### config.mk
export PLATFORM = asap7
export DESIGN_NAME = seg7_msg_scanner
export DESIGN_NICKNAME = d
export VERILOG_FILES = /design/src/rtl/seg7_msg_scanner.sv
export SDC_FILE = /design/constraint.sdc
export NUM_CORES = 1
export LEC_CHECK = 0
export ABC_AREA = 0
export BUFFER_PORTS_ARGS = -buffer_cell BUFx3_ASAP7_75t_R
export CORE_AREA = 1 1 12.8 13
export CORNER = TC
export DETAILED_ROUTE_END_ITERATION = 10
export DIE_AREA = 0 0 13.8 14
export MAX_ROUTING_LAYER = M5
export PLACE_DENSITY = 0.69
export SLEW_MARGIN = 20
export SYNTH_ARGS = -nofsm -noshare
export SYNTH_HDL_FRONTEND = slang
export SYNTH_SLANG_ARGS = --single-unit
export TNS_END_PERCENT = 5
### constraint.sdc
# times in ps, capacitances in fF
create_clock -name clk_50MHz -period 500 [get_ports clk_50MHz]
set_input_delay 100 -clock clk_50MHz [delete_from_list [all_inputs] [get_ports clk_50MHz]]
set_output_delay 100 -clock clk_50MHz [all_outputs]
set_load 2 [all_outputs]
### src/rtl/seg7_msg_scanner.sv
// Multiplexed 7-segment scanner: status words or a user pattern buffer, with
// frame-synchronous message switching, Err blink and per-slot PWM brightness.
module seg7_msg_scanner #(
    parameter int NUM_DIGITS   = 4,
    parameter int DIGIT_TICKS  = 50000,
    parameter int BLINK_FRAMES = 125,
    parameter bit BLINK_EN     = 1'b1
) (
    input  logic                  clk_50MHz,
    input  logic                  reset_button_n,
    input  logic                  result_on,
    input  logic                  result_off,
    input  logic                  result_err,
    input  logic                  result_open,
    input  logic                  usr_mode,
    input  logic                  usr_we,
    input  logic [2:0]            usr_addr,
    input  logic [7:0]            usr_data,
    input  logic [2:0]            brightness,
    output logic [7:0]            seg,
    output logic [NUM_DIGITS-1:0] digit,
    output logic                  frame_tick
);

    localparam int CW = (DIGIT_TICKS > 1) ? $clog2(DIGIT_TICKS) : 1;
    localparam int IW = $clog2(NUM_DIGITS);
    localparam int BW = (BLINK_FRAMES > 1) ? $clog2(BLINK_FRAMES) : 1;

    localparam logic [2:0] MSG_BLANK = 3'd0;
    localparam logic [2:0] MSG_ON    = 3'd1;
    localparam logic [2:0] MSG_OFF   = 3'd2;
    localparam logic [2:0] MSG_ERR   = 3'd3;
    localparam logic [2:0] MSG_OPEN  = 3'd4;
    localparam logic [2:0] MSG_USER  = 3'd5;

    localparam logic [7:0] SEG_BLANK = 8'hFF;

    logic [CW-1:0] slot_cnt;
    logic [IW-1:0] digit_idx;
    logic [2:0]    active_msg;
    logic [2:0]    next_msg;
    logic          blink_off;
    logic [BW-1:0] blink_cnt;
    logic [2:0]    bright_q;
    logic [2:0]    bright_eff;
    logic [7:0]    user_buf [NUM_DIGITS];

    logic          slot_end;
    logic          frame_end;
    logic          lit;
    logic [31:0]   duty_limit;
    logic [31:0]   word;
    logic [1:0]    word_idx;
    logic [7:0]    glyph;

    always_comb begin
        slot_end  = (32'(slot_cnt) == DIGIT_TICKS - 1);
        frame_end = slot_end && (32'(digit_idx) == NUM_DIGITS - 1);

        if (result_err)       next_msg = MSG_ERR;
        else if (result_open) next_msg = MSG_OPEN;
        else if (result_off)  next_msg = MSG_OFF;
        else if (result_on)   next_msg = MSG_ON;
        else if (usr_mode)    next_msg = MSG_USER;
        else                  next_msg = MSG_BLANK;

        // The first tick of a slot uses the live input; later ticks use its latched copy.
        bright_eff = (slot_cnt == '0) ? brightness : bright_q;
        duty_limit = ((32'(bright_eff) + 32'd1) * 32'(DIGIT_TICKS)) >> 3;
        lit        = (32'(slot_cnt) < duty_limit);

        // Status words packed digit3..digit0, most significant byte first.
        case (active_msg)
            MSG_ON:   word = 32'hFF03D5FF;
            MSG_OFF:  word = 32'hFF037171;
            MSG_ERR:  word = 32'hFF61F5F5;
            MSG_OPEN: word = 32'h033161D5;
            default:  word = '1;
        endcase

        word_idx = digit_idx[1:0];
        glyph    = SEG_BLANK;
        if (active_msg == MSG_USER)
            glyph = user_buf[digit_idx];
        else if (32'(digit_idx) < 4)
            glyph = word[{word_idx, 3'b000} +: 8];
    end

    always_ff @(posedge clk_50MHz or negedge reset_button_n) begin
        if (!reset_button_n) begin
            slot_cnt   <= '0;
            digit_idx  <= '0;
            bright_q   <= '1;
            active_msg <= MSG_BLANK;
        end else begin
            if (slot_cnt == '0)
                bright_q <= brightness;
            if (slot_end) begin
                slot_cnt <= '0;
                if (32'(digit_idx) == NUM_DIGITS - 1)
                    digit_idx <= '0;
                else
                    digit_idx <= digit_idx + IW'(1);
            end else begin
                slot_cnt <= slot_cnt + CW'(1);
            end
            if (frame_end)
                active_msg <= next_msg;
        end
    end

    always_ff @(posedge clk_50MHz or negedge reset_button_n) begin
        if (!reset_button_n) begin
            blink_off <= 1'b0;
            blink_cnt <= '0;
        end else if (frame_end) begin
            if (BLINK_EN && active_msg == MSG_ERR && next_msg == MSG_ERR) begin
                if (32'(blink_cnt) == BLINK_FRAMES - 1) begin
                    blink_off <= ~blink_off;
                    blink_cnt <= '0;
                end else begin
                    blink_cnt <= blink_cnt + BW'(1);
                end
            end else begin
                blink_off <= 1'b0;
                blink_cnt <= '0;
            end
        end
    end

    always_ff @(posedge clk_50MHz or negedge reset_button_n) begin
        if (!reset_button_n) begin
            for (int unsigned i = 0; i < NUM_DIGITS; i++)
                user_buf[i] <= SEG_BLANK;
        end else if (usr_we && (32'(usr_addr) < NUM_DIGITS)) begin
            user_buf[usr_addr[IW-1:0]] <= usr_data;
        end
    end

    always_ff @(posedge clk_50MHz or negedge reset_button_n) begin
        if (!reset_button_n) begin
            seg        <= SEG_BLANK;
            digit      <= '0;
            frame_tick <= 1'b0;
        end else begin
            seg        <= (lit && !blink_off) ? glyph : SEG_BLANK;
            digit      <= lit ? (NUM_DIGITS'(1) << digit_idx) : '0;
            frame_tick <= frame_end;
        end
    end

endmodule

==> impl_results.md, run 1 <==
* Vias in the first global route at 4428
* Synthesized area at roughly 68 µm²
* Worst setup path class: register to register
* Area taken by flip-flops and latches at 29.2 µm²
* Post-route setup TNS at 0 ps
* Flops & latches, synth at just under 80
* Post-synthesis sequential area ratio at 43.1%
* Crit path capture type: register
* Worst skew pair latency at 64 ps
* Post-CTS Setup Inserts at 0
* H-tree Lvls at 3
* PostCTS Resize Cnt at 0
* Total Routing Usage GR at between 10 and 15%
* Slew Limit Fails at 0
* Top_reg_cell synth: DFFASRHQNx1
* Total die area at between 150 and 200 µm²
* Hold Vio Cnt, Final at 0
* Vias at ~4800
* Post-DR wirelength/cell at 1.88 µm
* TritonCTS Buffers at 9
* Data arrival, critical path at between 500 and 600 ps
* Initial Utilization at between 40% and 50%
* CTS tree: built
* Final period utilization at between 90% and 100%
* Largest net degree at the start of global routing at between 50 and 60
* Count of input and output buffers at 34
* Clock Pin Slew Worst Setup and Hold Paths at 26 ps
* Final wirelength at roughly 1.3 mm
* Total Nets Final at a little over 600
* R2r setup slk at ~18 ps
* Grt M3 use at 16.0%
* # clock sinks at 77
* Hold crit path type: input pin to register
* First-pass GRT wire length at roughly 2.1 mm
* Most frequent cells in the layout: DFFASRHQNx1, TIEHIx1, BUFx3
* Count of different cell masters after synthesis at 41
* M3 wire len at between 600 and 700 µm
* Worst-margin pin slew at 241 ps
* Synthesized area per cell at 0.141 µm²
* Wire length on M4 at about 120 µm
* Ant diodes at 0
* Status: finished, final reports clean
* Post-route clock skew at 3.95 ps
* Final min period at slightly below 500 ps
* Power Density at 4670 mW/mm²
* Gr busiest metal: M2
* Peak supply drop at about 1.5 mV
* M2 usage at roughly a fifth
* Relative slew slack at 24.6%
* Startpoint Class: register
* CTS Hold Bufs at 0
* CP Max Fanout at 11
* Row count at 44
* M2 wire length at between 500 and 600 µm
* Max Clk Rate at between 2000 and 2500 MHz
* Multi-input logic area at 33.7 µm²
* Synth warnings at 1
* Fraction of registers with async set/reset at between 90% and 100%
* GPL Wtd Cong at between 0.6 and 0.7
* TritonRoute pass-1 iters at 4
* Final setup fails at 0
* Layout area overhead at 15.4%
* IO Count at 35
* Via density at 6.90
* Post-DP HPWL at around 930 µm
* Die Wd at between 10 and 15 µm
* Max-Cap Viols at 0
* Root Driver: BUFx4
* Clock Path Buffers at 2
* 1st-iter DRT viols at 151
* Post-route DRC at 0
* Lkg Pwr at about 0.064 µW
* Total gr overflow at 0
* Antenna Nets Post-Route at 0
* CP required at ~550 ps
* Core ar. at roughly 140 µm²
* RSZ-0062 raised after global routing: false
* M4 Use GR at 1.93%
* Post-layout util at a little under three fifths
* Height of the chip at around 14 µm
* Share of layout cells above drive strength 1 at between 30% and 40%
* FILL cells at 790
* Mapped Cells at between 400 and 500
==> synthesized netlist by cell type, drive strengths merged, types with 5 or more instances <==
| master | number | area share (%) |
|---|---|---|
| AND3 | 19 | 2.5 |
| AND2 | 24 | 3.1 |
| NAND2 | 56 | 7.9 |
| XNOR2 | 14 | 3.3 |
| OA21 | 49 | 7.4 |
| AO32 | 6 | 1.1 |
| OR3 | 26 | 3.4 |
| INV | 51 | 3.4 |
| AOI21 | 5 | 0.86 |
| XOR2 | 5 | 1.2 |
| BUF | 29 | 3.7 |
| OR2 | 9 | 1.2 |
| NOR2 | 11 | 1.4 |
| AO21 | 37 | 4.8 |
| DFFASRHQN | 77 | 43 |
| OAI21 | 13 | 2.2 |
| OA211 | 8 | 1.4 |
| AND4 | 12 | 1.8 |
==> cell families (layout without fill, tap and decap cells) <==
kind of cell / after synthesis / after routing / share of synthesized area (%)
simple gates: 165 / 165 / 22.8
compound gates: 139 / 139 / 22.4
buf+inv: 80 / 126 / 7.16
flops: 77 / 77 / 43.1
xor+xnor: 19 / 19 / 4.50
other cells: 1 / 77 / 0.0645
==> metal layers <==
metal / vias to the layer above / part of all wire, %
M3: 275 / 47
M1: 1808 / -
M6: 0 / 0
M2: 2650 / 41
M5: 0 / 2.3
M4: 32 / 9.4
M7: - / 0
==> flip-flops by register name, indices dropped and copies added (netlist names) <==
signal,cells
digit,4
active_msg,3
slot_cnt,16
bright_q,3
user_buf,32
digit_idx,2
blink_off,1
seg,8
blink_cnt,7
frame_tick,1
==> where the power goes <==
group          internal (µW)  switching (µW)  total (µW)  leakage, µW
combinational           37.2            30.1        67.3       0.0476
clock                   59.5            66.3         126      0.00231
sequential               161            11.3         172       0.0138
==> per-stage QoR <==
stage                     instance area, µm²  hold slack, ps  cells  power (µW)  setup WS [ps]
after CTS                               78.2            54.3    691         367           22.9
after floorplan                         71.1            55.5    557         229           25.0
final                                   78.2            56.5    691         365           18.0
after global placement                  76.4            62.6    675         242           33.3
after global routing                    78.2            51.9    691         377           3.22
after detailed placement                76.4            63.6    675         243           23.8
==> layout make-up <==
class	count	area share [%]
multi-input combinational	323	43.1
sequential	77	37.3
timing repair buffer	59	6.67
tie	77	4.31
tap	88	3.28
inverter	51	2.98
clock buffer	12	1.92
clock inverter	4	0.429
==> worst paths after layout <==
path / from / endpoint / depth (start not counted)
hold reg to reg: blink_off$_DFFE_PN0P_ / blink_off$_DFFE_PN0P_ / 1
setup / recovery: slot_cnt[5]$_DFF_PN0_ / seg[1]$_DFF_PN1_ / 11
setup reg to reg: slot_cnt[5]$_DFF_PN0_ / seg[1]$_DFF_PN1_ / 11
max in group asynchronous: reset_button_n / bright_q[1]$_DFF_PN1_ / 1
min in group asynchronous: reset_button_n / frame_tick$_DFF_PN0_ / 1
hold / removal: usr_data[4] / user_buf[28]$_DFFE_PN1P_ / 2
==> worst max-delay path, cell delays in order, from the launching register on <==
cell	delay (ps)
DFFASRHQNx1	63
AND4x1	34
AND4x2	61
NAND3x2	24
OAI21x1	51
NAND2x1	29
OA33x2	46
AO222x2	40
AO221x1	34
AO32x1	34
BUFx6f	26
NAND2x2	16
Note: power is estimated with default switching activity, not from simulation.
==> run 2: changes to the inputs <==
CAP_MARGIN = 5   (was unset)
PLACE_DENSITY = 0.71   (was 0.69)
RECOVER_POWER = 50   (was unset)
clock period = 410 ps   (was 500 ps; I/O delays follow)
==> impl_results.md, run 2 (synthesis gave the netlist of run 1 again) <==
* Status: complete, but fails checks
* Violated checks: negative setup slack
* Clock Path Buffers at 2 (unchanged)
* Sw Ratio at 29.7% (+0.25 points)
* Switching power at 127 µW (+18%)
* Relative slew slack at 8.31% (-16 points)
* Total Routing Usage GR at 11.2% (+0.20 points)
* M3 wire len at 623 µm (+1.1%)
* Crit path capture type: register
* Worst flop-to-flop path startpoint: slot_cnt[10]$_DFF_PN0_
* Slew Limit Fails at 0 (unchanged)
* Top delay family on crit path: simple AND/OR/NAND/NOR gates
* Die Wd at 13.8 µm (unchanged)
* Max Clk Rate at 2220 MHz (+6.9%)
* Vias at 4954 (+4.0%)
* Post-route clock skew at 4.43 ps (+0.478 ps)
* Post-route setup TNS at -308 ps (-308 ps)
* CTS tree: built
* Clock power frac at 30.8% (-3.6 points)
* Hold crit path type: input pin to asynchronous set/reset pin
* Hold Vio Cnt, Final at 0 (unchanged)
* Share of layout cells above drive strength 1 at 39.4% (+4.1 points)
* Post-DP HPWL at 955 µm (+2.8%)
* Reg power frac at 49.0% (+1.8 points)
* RSZ-0062 raised after global routing: true
* Ant diodes at 0 (unchanged)
* Worst skew pair latency at 64 ps (about the same)
* GPL Wtd Cong at 0.696 (+4.2%)
* Final wirelength at 1.29 mm (-0.69%)
* Total gr overflow at 0 (unchanged)
* Lkg Pwr at 0.0700 µW (+9.8%)
* TritonRoute pass-1 iters at 4 (unchanged)
* Root Driver: BUFx4
* Worst setup path class: register to register
* Total Nets Final at 661 (+6.6%)
* Row count at 44 (unchanged)
* Core ar. at 140 µm² (unchanged)
* Worst R2R End: seg[0]$_DFF_PN1_
* Peak supply drop at 1.71 mV (+18%)
* Antenna Nets Post-Route at 0 (unchanged)
* First-pass GRT wire length at 2.18 mm (+2.1%)
* Worst R2R Path Depth at 12 (+1)
* Biggest regs: user_buf (32), slot_cnt (16), seg (8)
* TritonCTS Buffers at 9 (unchanged)
* Worst-margin pin slew at 293 ps (+52.0 ps)
* Max FFs per register at 32 (unchanged)
* Int Pwr at 301 µW (+17%)
* R2r setup slk at -41 ps (-59 ps)
* IO Count at 35 (unchanged)
* Power Density at 5250 mW/mm² (+12%)
* Count of input and output buffers at 34 (unchanged)
* # clock sinks at 77 (unchanged)
* CP peak stage delay at 62 ps (about the same)
* Crit path cell chain: AND4x1 -> AND4x2 -> NAND3x2 -> BUFx3 -> AO32x1 -> OR4x1 -> OA21x2 -> AO222x2 -> AO221x1 -> AO32x1 -> BUFx6f -> NAND2x2
* Initial Utilization at 48.5% (unchanged)
* Post-route setup slack at -41.1 ps (-59.1 ps)
* Crit-path slowest cell: DFFASRHQNx1
* Clock Pin Slew Worst Setup and Hold Paths at 25 ps (about the same)
* Final min period at 451 ps (-30.9 ps)
* Final period utilization at 110% (+14 points)
* CP required at 457 ps (-90 ps)
* Data arrival, critical path at 498 ps (-31 ps)
* Most used cell, CP: AO32x1
* Startpoint Class: register
* Final setup fails at 12 (+12)
* Largest net degree at the start of global routing at 53 (-10%)
* Wire length on M4 at 118 µm (-3.3%)
* CP Max Fanout at 8 (-3)
* Commonest non-fill, non-tap cell in the layout: BUFx3
* Buf/Inv on CP at 2 (+1)
* M2 wire length at 517 µm (-2.5%)
* Pre-CTS setup slack at -43.7 ps (-67.5 ps)
* 1st-iter DRT viols at 116 (-23%)
* Total die area at 193 µm² (unchanged)
* Biggest register: user_buf
* Height of the chip at 14 µm (unchanged)
* Max-Cap Viols at 0 (unchanged)
* H-tree Lvls at 3 (unchanged)
* Most frequent cells in the layout: BUFx3, DFFASRHQNx1, TIEHIx1
* Layout area overhead at 20.5%
* Post-DR wirelength/cell at 1.77 µm (-6.0%)
* Via density at 6.79 (-1.6%)
* FILL cells at 740 (-6.3%)
* Vias in the first global route at 4672 (+5.5%)
* Post-route DRC at 0 (unchanged)
* Combinational Power Share at 20.2% (+1.8 points)
==> run 2: worst max path at each step <==
stage	from	cells past startpoint	endpoint	slack [ps]
2_1_floorplan	slot_cnt[10]$_DFF_PN0_	12	seg[2]$_DFF_PN1_	-59
3_3_place_gp	slot_cnt[4]$_DFF_PN0_	12	seg[2]$_DFF_PN1_	-39
3_5_place_dp	slot_cnt[5]$_DFF_PN0_	12	seg[7]$_DFF_PN1_	-44
4_1_cts	slot_cnt[4]$_DFF_PN0_	13	seg[1]$_DFF_PN1_	-38
5_1_grt	slot_cnt[10]$_DFF_PN0_	13	seg[0]$_DFF_PN1_	-54
6_report	slot_cnt[10]$_DFF_PN0_	12	seg[0]$_DFF_PN1_	-41
==> run 2: metrics by stage <==
step / hold slack (ps) / util, % / total power (µW) / std cells / instance area [µm²]
3_5_place_dp: 63.4 / 56.8 / 301 / 707 / 79.4
3_3_place_gp: 62.9 / 56.8 / 300 / 707 / 79.4
2_1_floorplan: 55.3 / - / 279 / 557 / 71.2
4_1_cts: 21.2 / 58.3 / 430 / 727 / 81.5
6_report: 31.4 / 58.4 / 429 / 730 / 81.7
5_1_grt: 30.1 / 58.4 / 444 / 730 / 81.7
==> run 2: power groups by stage <==
stage | Combinational, µW | Sequential (µW) | Clock, µW
2_1_floorplan | 65.6 | 214 | 0
3_3_place_gp | 84.7 | 215 | 0
3_5_place_dp | 85.5 | 215 | 0
4_1_cts | 86.7 | 210 | 134
5_1_grt | 91.5 | 211 | 141
6_report | 86.6 | 210 | 132
==> run 2: final cells by class <==
class / count / area, µm² / area share (%)
inverter: 51 / 2.33 / 2.86
timing repair buffer: 99 / 8.79 / 10.8
tie: 77 / 3.37 / 4.12
tap: 88 / 2.57 / 3.14
multi-input combinational: 324 / 34.0 / 41.6
clock buffer: 11 / 1.20 / 1.46
clock inverter: 3 / 0.262 / 0.321
sequential: 77 / 29.2 / 35.7
==> run 2: metal layers <==
metal	GRT usage, %	part of all wire [%]
M2	20.8	40
M7	-	0
M3	16.8	48
M5	2.78	2.4
M4	2.01	9.1
M6	-	0
==> run 2: timing repair <==
action	in CTS	in global routing
pin swaps	20	15
setup buffers	5	3
gates resized for setup	0	2
endpoints found under the setup margin	13	14
hold buffers	0	0
cloned	1	0
==> run 3: changes to the inputs <==
CORE_AREA = 1 1 13.4 13.6   (was 1 1 12.8 13)
DIE_AREA = 0 0 14.4 14.6   (was 0 0 13.8 14)
PLACE_DENSITY = 0.66   (was 0.71)
==> impl_results.md, run 3 (synthesis gave the netlist of run 1 again) <==
* Status: complete, but fails checks
* Violated checks: negative setup slack
* R2r setup slk at -45 ps (-4 ps)
* Sw Ratio at 30.7% (+1.0 points)
* Clock Pin Slew Worst Setup and Hold Paths at 27 ps (+2 ps)
* 1st-iter DRT viols at 122 (+5.2%)
* Height of the chip at 14.6 µm (+4.3%)
* Post-route clock skew at 4.39 ps (-0.0464 ps)
* Switching power at 137 µW (+7.7%)
* H-tree Lvls at 3 (unchanged)
* Initial Utilization at 44.1% (-4.3 points)
* Layout area overhead at 20.4%
* Combinational Power Share at 19.3% (-0.9 points)
* Via density at 6.75 (-0.47%)
* Reg power frac at 46.9% (-2.1 points)
* Vias at 4924 (-0.61%)
* Clock Path Buffers at 2 (unchanged)
* Most used cell, CP: NAND2x2
* Hold_ws at 33.4 ps (+1.97 ps)
* CP required at 458 ps (about the same)
* FILL cells at 814 (+10%)
* Crit path capture type: register
* CTS tree: built
* Top delay family on crit path: simple AND/OR/NAND/NOR gates
* Post-route setup slack at -44.9 ps (-3.79 ps)
* CP peak stage delay at 62 ps (about the same)
* TritonRoute pass-1 iters at 4 (unchanged)
* Final min period at 455 ps (+3.79 ps)
* CP Max Fanout at 8 (unchanged)
* Relative slew slack at 52.4% (+44 points)
* Crit path cell chain: AND4x1 -> AND4x2 -> NAND2x2 -> OAI21x1 -> BUFx3 -> XNOR2x2 -> AO21x1 -> OR4x1 -> AO221x1 -> AO32x1 -> BUFx6f -> NAND2x2
* Most frequent cells in the layout: BUFx3, DFFASRHQNx1, TIEHIx1
* Data arrival, critical path at 503 ps (+5 ps)
* CTS Hold Bufs at 0 (unchanged)
* Final period utilization at 111% (+0.92 points)
* Crit-path slowest cell: DFFASRHQNx1
* Multi-input logic area at 33.9 µm² (-0.21%)
* Vias in the first global route at 4569 (-2.2%)
* Count of input and output buffers at 34 (unchanged)
* Antenna Nets Post-Route at 0 (unchanged)
* Total Nets Final at 654 (-1.1%)
* Max Clk Rate at 2200 MHz (-0.83%)
* # clock sinks at 77 (unchanged)
* Core ar. at 154 µm² (+9.8%)
* TritonCTS Buffers at 9 (unchanged)
* Power Density at 5480 mW/mm² (+4.3%)
* Die Wd at 14.4 µm (+4.3%)
* Worst flop-to-flop path startpoint: slot_cnt[4]$_DFF_PN0_
* Worst-margin pin slew at 152 ps (-141 ps)
* Hold Vio Cnt, Final at 0 (unchanged)
* Post-DP HPWL at 994 µm (+4.1%)
* Max FFs per register at 32 (unchanged)
* Hold crit path type: input pin to asynchronous set/reset pin
* Levels on crit path at 12 (unchanged)
* Peak supply drop at 1.67 mV (-2.5%)
* Worst R2R Path Depth at 12 (unchanged)
* Worst R2R End: seg[0]$_DFF_PN1_
* Int Pwr at 310 µW (+2.7%)
* Commonest non-fill, non-tap cell in the layout: BUFx3
* Worst setup endpoint: seg[0]$_DFF_PN1_
* Total Routing Usage GR at 10.5% (-0.70 points)
* Lkg Pwr at 0.0691 µW (-1.2%)
* Largest net degree at the start of global routing at 29 (-45%)
* Ant diodes at 0 (unchanged)
* Critical Path Start: slot_cnt[4]$_DFF_PN0_
* Root Driver: BUFx4
* Buf/Inv on CP at 2 (unchanged)
* IO Count at 35 (unchanged)
* Startpoint Class: register
* Worst setup path class: register to register
* Pwr Total at 447 µW (+4.2%)
* Area taken by flip-flops and latches at 29.2 µm² (unchanged)
* Total die area at 210 µm² (+8.8%)
* Clock power frac at 33.8% (+3.0 points)
* Post-DR wirelength/cell at 1.84 µm (+3.9%)
* RSZ-0062 raised after global routing: true
* Row count at 46 (+4.5%)
* Post-route DRC at 0 (unchanged)
* GPL Wtd Cong at 0.682 (-2.0%)
* First-pass GRT wire length at 2.22 mm (+2.0%)
* Final wirelength at 1.34 mm (+3.7%)
* Biggest register: user_buf
* Share of layout cells above drive strength 1 at 38.6% (-0.79 points)
* Final setup fails at 13 (+1)
* Slew Limit Fails at 0 (unchanged)
* Total gr overflow at 0 (unchanged)
* Biggest regs: user_buf (32), slot_cnt (16), seg (8)
* Worst skew pair latency at 65 ps (about the same)
* Max-Cap Viols at 0 (unchanged)
run 3: metal layers:
layer	vias up	track usage, %	wire [µm]
M3	255	15.2	640
M5	0	2.49	28
M4	32	1.85	100
M1	1879	-	-
M6	0	-	0
M7	-	-	0
M2	2758	20.2	568
run 3: area by class of cell:
type | instances | area share, %
multi-input combinational | 324 | 41.5
sequential | 77 | 35.8
timing repair buffer | 92 | 9.95
tie | 77 | 4.13
tap | 92 | 3.29
inverter | 51 | 2.86
clock buffer | 11 | 1.59
clock inverter | 5 | 0.858
run 3: stage by stage:
step	TNS [ps]	setup slack (ps)	instance area, µm²	std cells	util [%]
6_report	-365	-44.9	81.6	729	53.1
5_1_grt	-500	-53.9	81.6	729	53.1
4_1_cts	-323	-40.1	81.8	729	53.2
3_5_place_dp	-376	-44.4	79.5	711	51.8
3_3_place_gp	-340	-41.1	79.5	711	51.8
2_1_floorplan	-590	-58.5	71.2	557	-
run 3: worst reg2reg max path, stage by stage, from the launching register on:
cell and delay (ps):
DFFASRHQNx1 62, AND4x1 37, AND4x2 54, NAND2x2 18, OAI21x1 27, BUFx3 31
XNOR2x2 37, AO21x1 22, OR4x1 37, AO221x1 35, AO32x1 35, BUFx6f 27
NAND2x2 18
run 3: worst min-delay path by stage:
stage	end	slack [ps]
2_1_floorplan	bright_q[0]$_DFF_PN1_	55
3_3_place_gp	blink_off$_DFFE_PN0P_	63
3_5_place_dp	blink_off$_DFFE_PN0P_	64
4_1_cts	frame_tick$_DFF_PN0_	22
5_1_grt	user_buf[12]$_DFFE_PN1P_	31
6_report	frame_tick$_DFF_PN0_	33
run 3: power by group through the flow:
| stage | Clock [µW] | Combinational [µW] | Sequential (µW) |
|---|---|---|---|
| floorplan | 0 | 65.6 | 214 |
| global route | 161 | 90.6 | 211 |
| detailed placement | 0 | 85.9 | 215 |
| global placement | 0 | 85.0 | 215 |
| CTS | 153 | 86.5 | 210 |
| finish | 151 | 86.4 | 210 |
run 3: repair_timing:
item / 4_1_cts / 5_1_grt
pin swaps: 12 / 2
resized for setup: 1 / 0
endpoints found under the setup margin: 14 / 14
cloned: 1 / 0
setup buffers: 1 / 0
hold endpoints to repair: 0 / 0
